`config.mk`:
```
export PLATFORM = asap7
export DESIGN_NAME = fp_div_seq
export DESIGN_NICKNAME = d
export VERILOG_FILES = /design/src/rtl/fp_div_seq.sv
export SDC_FILE = /design/constraint.sdc
export NUM_CORES = 1
export LEC_CHECK = 0
export ABC_AREA = 1
export BUFFER_PORTS_ARGS = -buffer_cell BUFx4_ASAP7_75t_R
export CAP_MARGIN = 20
export CORE_ASPECT_RATIO = 0.6
export CORE_MARGIN = 2.5
export CORE_UTILIZATION = 55
export CORNER = WC
export CTS_CLUSTER_SIZE = 24
export DETAILED_ROUTE_END_ITERATION = 16
export MAX_ROUTING_LAYER = M5
export PLACE_DENSITY_LB_ADDON = 0.2
export SLEW_MARGIN = 20
export SYNTH_ARGS = -nofsm -noshare
export SYNTH_HDL_FRONTEND = slang
export SYNTH_SLANG_ARGS = --single-unit
```
`constraint.sdc`:
```
# times in ps, capacitances in fF
create_clock -name clk -period 1700 [get_ports clk]
set_input_delay 85 -clock clk [delete_from_list [all_inputs] [get_ports clk]]
set_output_delay 85 -clock clk [all_outputs]
set_load 5 [all_outputs]
```
`src/rtl/fp_div_seq.sv`:
```
// Sequential binary32 divider (restoring, one quotient bit/cycle), flush-to-zero; latency 1 (special) or 28 (normal).
// No backpressure: start is accepted only in IDLE and ignored while busy; done pulses for one cycle with the result.
module fp_div_seq (
  input  logic        clk,
  input  logic        rst,
  input  logic        start,
  input  logic [31:0] fp_X,
  input  logic [31:0] fp_Y,
  input  logic [2:0]  r_mode,
  output logic [31:0] fp_Z,
  output logic        ovrf,
  output logic        udrf,
  output logic        busy,
  output logic        done
);

  typedef enum logic [1:0] {S_IDLE, S_PREP, S_DIV, S_ROUND} state_t;

  localparam logic [2:0] RM_RTZ = 3'b001;
  localparam logic [2:0] RM_RDN = 3'b010;
  localparam logic [2:0] RM_RUP = 3'b011;
  localparam logic [2:0] RM_RMM = 3'b100;

  localparam logic [30:0] MAG_INF = 31'h7F800000;
  localparam logic [30:0] MAG_MAX = 31'h7F7FFFFF;

  state_t             r_state;
  logic [31:0]        r_x, r_y;
  logic [2:0]         r_rm;
  logic               r_sign;
  logic signed [9:0]  r_exp;
  logic [24:0]        r_rem;
  logic [23:0]        r_my;
  logic [25:0]        r_q;
  logic [4:0]         r_cnt;
  logic [31:0]        r_z;
  logic               r_ovrf, r_udrf, r_busy, r_done;

  // Operand classification for PREP
  logic [7:0]         w_ex, w_ey;
  logic               w_x_zero, w_y_zero, w_x_inf, w_y_inf, w_x_nan, w_y_nan;
  logic               w_sign;
  logic [23:0]        w_mx, w_my;
  logic               w_mx_lt;
  logic signed [9:0]  w_e_raw;
  logic               w_spec;
  logic [31:0]        w_spec_z;

  assign w_ex     = r_x[30:23];
  assign w_ey     = r_y[30:23];
  assign w_x_zero = (w_ex == 8'h00);
  assign w_y_zero = (w_ey == 8'h00);
  assign w_x_inf  = (w_ex == 8'hFF) && (r_x[22:0] == 23'd0);
  assign w_y_inf  = (w_ey == 8'hFF) && (r_y[22:0] == 23'd0);
  assign w_x_nan  = (w_ex == 8'hFF) && (r_x[22:0] != 23'd0);
  assign w_y_nan  = (w_ey == 8'hFF) && (r_y[22:0] != 23'd0);
  assign w_sign   = r_x[31] ^ r_y[31];
  assign w_mx     = {1'b1, r_x[22:0]};
  assign w_my     = {1'b1, r_y[22:0]};
  assign w_mx_lt  = (w_mx < w_my);
  assign w_e_raw  = {2'b00, w_ex} - {2'b00, w_ey} + 10'd127;

  always_comb begin
    w_spec   = 1'b1;
    w_spec_z = 32'h7FC00000;
    if (w_x_nan || w_y_nan || (w_x_zero && w_y_zero) || (w_x_inf && w_y_inf))
      w_spec_z = 32'h7FC00000;
    else if (w_x_inf)
      w_spec_z = {w_sign, MAG_INF};
    else if (w_y_inf)
      w_spec_z = {w_sign, 31'd0};
    else if (w_y_zero)
      w_spec_z = {w_sign, MAG_INF};
    else if (w_x_zero)
      w_spec_z = {w_sign, 31'd0};
    else
      w_spec = 1'b0;
  end

  // One restoring step; remainder stays below 2*my so 25 bits suffice
  logic        w_ge;
  logic [24:0] w_rem_sub;

  assign w_ge      = (r_rem >= {1'b0, r_my});
  assign w_rem_sub = w_ge ? (r_rem - {1'b0, r_my}) : r_rem;

  // Rounding and range checks for ROUND
  logic               w_g, w_r, w_l, w_s, w_inc;
  logic [23:0]        w_mant_sum;
  logic signed [9:0]  w_exp_fin;
  logic               w_ovf, w_udf;
  logic [31:0]        w_ovf_z;

  assign w_l = r_q[2];
  assign w_g = r_q[1];
  assign w_r = r_q[0];
  assign w_s = |r_rem;

  always_comb begin
    w_inc = w_g & (w_l | w_r | w_s);
    case (r_rm)
      RM_RTZ:  w_inc = 1'b0;
      RM_RDN:  w_inc = r_sign & (w_g | w_r | w_s);
      RM_RUP:  w_inc = ~r_sign & (w_g | w_r | w_s);
      RM_RMM:  w_inc = w_g;
      default: w_inc = w_g & (w_l | w_r | w_s);
    endcase
  end

  assign w_mant_sum = {1'b0, r_q[24:2]} + {23'd0, w_inc};
  assign w_exp_fin  = r_exp + (w_mant_sum[23] ? 10'sd1 : 10'sd0);
  assign w_ovf      = (w_exp_fin >= 10'sd255);
  assign w_udf      = (w_exp_fin <= 10'sd0);

  always_comb begin
    w_ovf_z = {r_sign, MAG_INF};
    case (r_rm)
      RM_RTZ:  w_ovf_z = {r_sign, MAG_MAX};
      RM_RDN:  w_ovf_z = {r_sign, r_sign ? MAG_INF : MAG_MAX};
      RM_RUP:  w_ovf_z = {r_sign, r_sign ? MAG_MAX : MAG_INF};
      default: w_ovf_z = {r_sign, MAG_INF};
    endcase
  end

  always_ff @(posedge clk or posedge rst) begin
    if (rst) begin
      r_state <= S_IDLE;
      r_x     <= 32'd0;
      r_y     <= 32'd0;
      r_rm    <= 3'd0;
      r_sign  <= 1'b0;
      r_exp   <= 10'sd0;
      r_rem   <= 25'd0;
      r_my    <= 24'd0;
      r_q     <= 26'd0;
      r_cnt   <= 5'd0;
      r_z     <= 32'd0;
      r_ovrf  <= 1'b0;
      r_udrf  <= 1'b0;
      r_busy  <= 1'b0;
      r_done  <= 1'b0;
    end else begin
      r_done <= 1'b0;
      case (r_state)
        S_IDLE: begin
          if (start) begin
            r_x     <= fp_X;
            r_y     <= fp_Y;
            r_rm    <= r_mode;
            r_busy  <= 1'b1;
            r_state <= S_PREP;
          end
        end
        S_PREP: begin
          r_sign <= w_sign;
          if (w_spec) begin
            r_z     <= w_spec_z;
            r_ovrf  <= 1'b0;
            r_udrf  <= 1'b0;
            r_done  <= 1'b1;
            r_busy  <= 1'b0;
            r_state <= S_IDLE;
          end else begin
            // Pre-normalise so the quotient lands in [1,2)
            r_exp   <= w_mx_lt ? (w_e_raw - 10'sd1) : w_e_raw;
            r_rem   <= w_mx_lt ? {w_mx, 1'b0} : {1'b0, w_mx};
            r_my    <= w_my;
            r_q     <= 26'd0;
            r_cnt   <= 5'd0;
            r_state <= S_DIV;
          end
        end
        S_DIV: begin
          r_q   <= {r_q[24:0], w_ge};
          r_rem <= w_rem_sub << 1;
          if (r_cnt == 5'd25) begin
            r_cnt   <= 5'd0;
            r_state <= S_ROUND;
          end else begin
            r_cnt <= r_cnt + 5'd1;
          end
        end
        S_ROUND: begin
          if (w_ovf) begin
            r_z    <= w_ovf_z;
            r_ovrf <= 1'b1;
            r_udrf <= 1'b0;
          end else if (w_udf) begin
            r_z    <= {r_sign, 31'd0};
            r_ovrf <= 1'b0;
            r_udrf <= 1'b1;
          end else begin
            r_z    <= {r_sign, w_exp_fin[7:0], w_mant_sum[22:0]};
            r_ovrf <= 1'b0;
            r_udrf <= 1'b0;
          end
          r_done  <= 1'b1;
          r_busy  <= 1'b0;
          r_state <= S_IDLE;
        end
        default: begin
          r_busy  <= 1'b0;
          r_state <= S_IDLE;
        end
      endcase
    end
  end

  assign fp_Z = r_z;
  assign ovrf = r_ovrf;
  assign udrf = r_udrf;
  assign busy = r_busy;
  assign done = r_done;

endmodule

```
==> metrics <==
outcome=finished clean; Setup crit end kind=flop; DRT Wirelength=4.22 mm; DIE AREA=555 µm²; area taken by multi-input logic gates=96.8 µm²; share of cells above drive strength 1=20.9%; Worst-Margin Slew=245 ps; Hold Startpoint=fp_X[11]; routed wl M4=651 µm; via-per-instance ratio=7.59; Post-CTS Hold Buffers=1; Max Cap Violations=0; Max clock buf depth=2; Post-CTS Setup Repair Bufs=0; Hold Violations, Final=0; WS Path Type=reg2reg; maximum VDD drop=0.00144 V; number of diodes=0; Hold Path Class=in2reg; worst skew pair latency=120 ps; highest routed layer=M5; post-CTS sizing=0; register area=73.9 µm²; Final min period=968 ps; vias in the first global route=11600; WL/cell=2.38 µm; skew final=13.0 ps; All-Layer GR Usage=11.9%; Routed M2 length=1.70 mm; Fin Setup TNS=0 ps; I/O pins=106; Rel. slew slack=23.4%; Lkg Pwr=2.01 µW; final net count=1738; largest net degree at the start of global routing=81; wire length on M3=1.76 mm; Seq/Total Area, Yosys=39.6%; Worst EP arrival=1042 ps; clk slew on worst S/H paths=27 ps; Yosys cell types=40; CTS root buf=BUFx8; Clock Sinks=195; IO Port Bufs=105; Routed Antenna Nets=0; first-pass GRT wire length=6.48 mm; initial DRC count=438; Syn Area/Cell=0.133 µm²; Initial Util=56.1%; Std-Cell Core Area=333 µm²; CP required=1774 ps; P&R area growth vs syn=14.5%; unrepaired setup endpoints after global routing=no; Site Rows=52; fin. max-slew vios=0; pwr/cell area=4090 nW/µm²; startpoint types=flop; Mapped Cells=1410; yosys warns=1; Yosys reg bits=195; cell area after synthesis=187 µm²; reg2reg start=r_y[15]; vias after detailed routing=13500; CTS tree=built; Finish-stage setup viols=0; Worst Setup SP=r_y[15]; fin crit share=56.9%; CTS H-tree lvls=4; die height=19.3 µm; drt pass-1 iters=4; gr ovfl total=0; global placer's final weighted congestion=0.653; FILL cells=1709; top fanout value on the critical path=38; utilization after layout=64.3%; die width=28.8 µm; # DRC=0; Fmax=1.03 GHz; hpwl dp=3.21 mm; CTS Buf Count=17
## layout make-up
type	count	area share, %
clock buffers	17	2.48
clock inverters	15	1.86
inverters	213	4.42
flip-flops and latches	195	34.6
repair buffers	123	6.03
tie cells	195	3.99
multi-input cells	913	45.2
well taps	104	1.42
## critical path, cell delays in order (launching register included)
cell         delay (ps)
DFFASRHQNx1         126
AND4x1               45
AND5x1               41
NAND3x1              33
NOR2x1               28
OR3x1                48
NOR2x1               32
NAND2x1              26
NOR2x1               92
BUFx5               114
NOR2x2               45
INVx2                82
BUFx2               121
NAND2x1              37
OAI21x1              19
## report_power, final
| group | total [µW] | switching (µW) | internal, µW | leakage, µW |
|---|---|---|---|---|
| clock network | 112 | 52.4 | 59.0 | 0.154 |
| registers | 227 | 58.3 | 168 | 0.438 |
| logic | 536 | 287 | 248 | 1.42 |
## cells in the final DEF (no fill, tap or decap), types with 3 or more instances in the layout
| cell type | n |
|---|---|
| AND5x1 | 10 |
| AO22x1 | 12 |
| INVx8 | 3 |
| OA22x2 | 3 |
| AOI22x1 | 16 |
| AO21x2 | 3 |
| XOR2x2 | 51 |
| NOR2x1 | 176 |
| OAI21x1 | 53 |
| NAND3x1 | 7 |
| TIEHIx1 | 195 |
| AND2x2 | 37 |
| DFFASRHQNx1 | 195 |
| BUFx2 | 10 |
| OA21x2 | 35 |
| AO32x1 | 41 |
| INVx1 | 206 |
| XNOR2x2 | 26 |
| AO221x1 | 5 |
| OR4x1 | 4 |
| OA211x2 | 5 |
| INVx2 | 6 |
| MAJx2 | 6 |
| OR2x2 | 7 |
| NOR2x2 | 5 |
| BUFx5 | 4 |
| AOI21x1 | 51 |
| CKINVDCx5p33 | 4 |
| OR3x1 | 9 |
| AND3x1 | 38 |
| NAND2x1 | 112 |
| BUFx4 | 105 |
| AO21x1 | 161 |
| NAND2x2 | 4 |
| FAx1 | 10 |
| AND4x1 | 14 |
| BUFx16f | 18 |
| NOR3x1 | 3 |
## worst paths after layout
check,endpoint,slack (ps),cells past startpoint
max,fp_Z[17],732,14
min,r_x[11],5,2
max reg2reg,fp_Z[17],732,14
min reg2reg,fp_Z[25],83,1
max in group asynchronous,r_x[25],1342,5
min in group asynchronous,fp_Z[15],24,2
## state kept, by name, indices dropped and copies added (netlist names), 2 cells and up
name     count
fp_Z        32
r_cnt        5
r_exp       10
r_my        24
r_q         25
r_rem       25
r_rm         3
r_state      2
r_x         32
r_y         32
## per-stage QoR
step	hold slack, ps	power, µW	setup WS, ps	area, µm²	cells
6_report	5.00	875	732	214	1775
5_1_grt	0.822	908	701	214	1775
4_1_cts	0.0866	872	749	213	1773
3_5_place_dp	83.5	758	765	204	1740
3_3_place_gp	83.5	752	770	204	1738
2_1_floorplan	79.1	691	674	195	1604
## routing by layer
layer	global-route usage, %	up-vias
M1	-	4876
M2	24.1	7435
M3	15.2	1064
M4	3.93	96
M5	1.82	0
M6	-	0
M7	-	-
## Yosys cell counts, drive strengths merged
master / n / area share [%]
INV: 213 / 5.0
AOI22: 16 / 1.2
NOR2: 181 / 8.6
OR3: 9 / 0.42
OR4: 4 / 0.22
AO32: 41 / 2.6
OA22: 3 / 0.23
AND2: 38 / 1.8
AO21: 164 / 7.7
NAND3: 9 / 0.91
NOR3: 5 / 0.57
NAND2: 116 / 5.6
OAI21: 53 / 3.3
XOR2: 51 / 4.4
MAJ: 6 / 0.42
AOI21: 51 / 3.2
OR2: 7 / 0.33
AND4: 14 / 0.76
AO31: 1 / 0.12
AOI221: 1 / 0.11
XNOR2: 26 / 2.2
OR5: 2 / 0.12
DFFASRHQN: 195 / 40
OA21: 35 / 1.9
AND3: 38 / 1.8
AO221: 5 / 0.39
OA211: 5 / 0.31
FA: 10 / 1.1
AO22: 12 / 0.84
TIEHI: 1 / 0.023
AND5: 10 / 0.62
BUF: 88 / 3.6
## logic make-up (layout without fill, tap and decap cells)
family	count (synthesis)	in the layout	share of synthesized area (%)
AND/OR/NAND/NOR	433	433	21.7
AO/OA/AOI/OAI	387	387	21.9
buffers and inverters	301	368	8.64
flip-flops	195	195	39.6
XOR/XNOR	77	77	6.61
adder cells (fa/ha/maj)	16	16	1.51
other	1	195	0.0234
(Power assumes the default switching activity.)
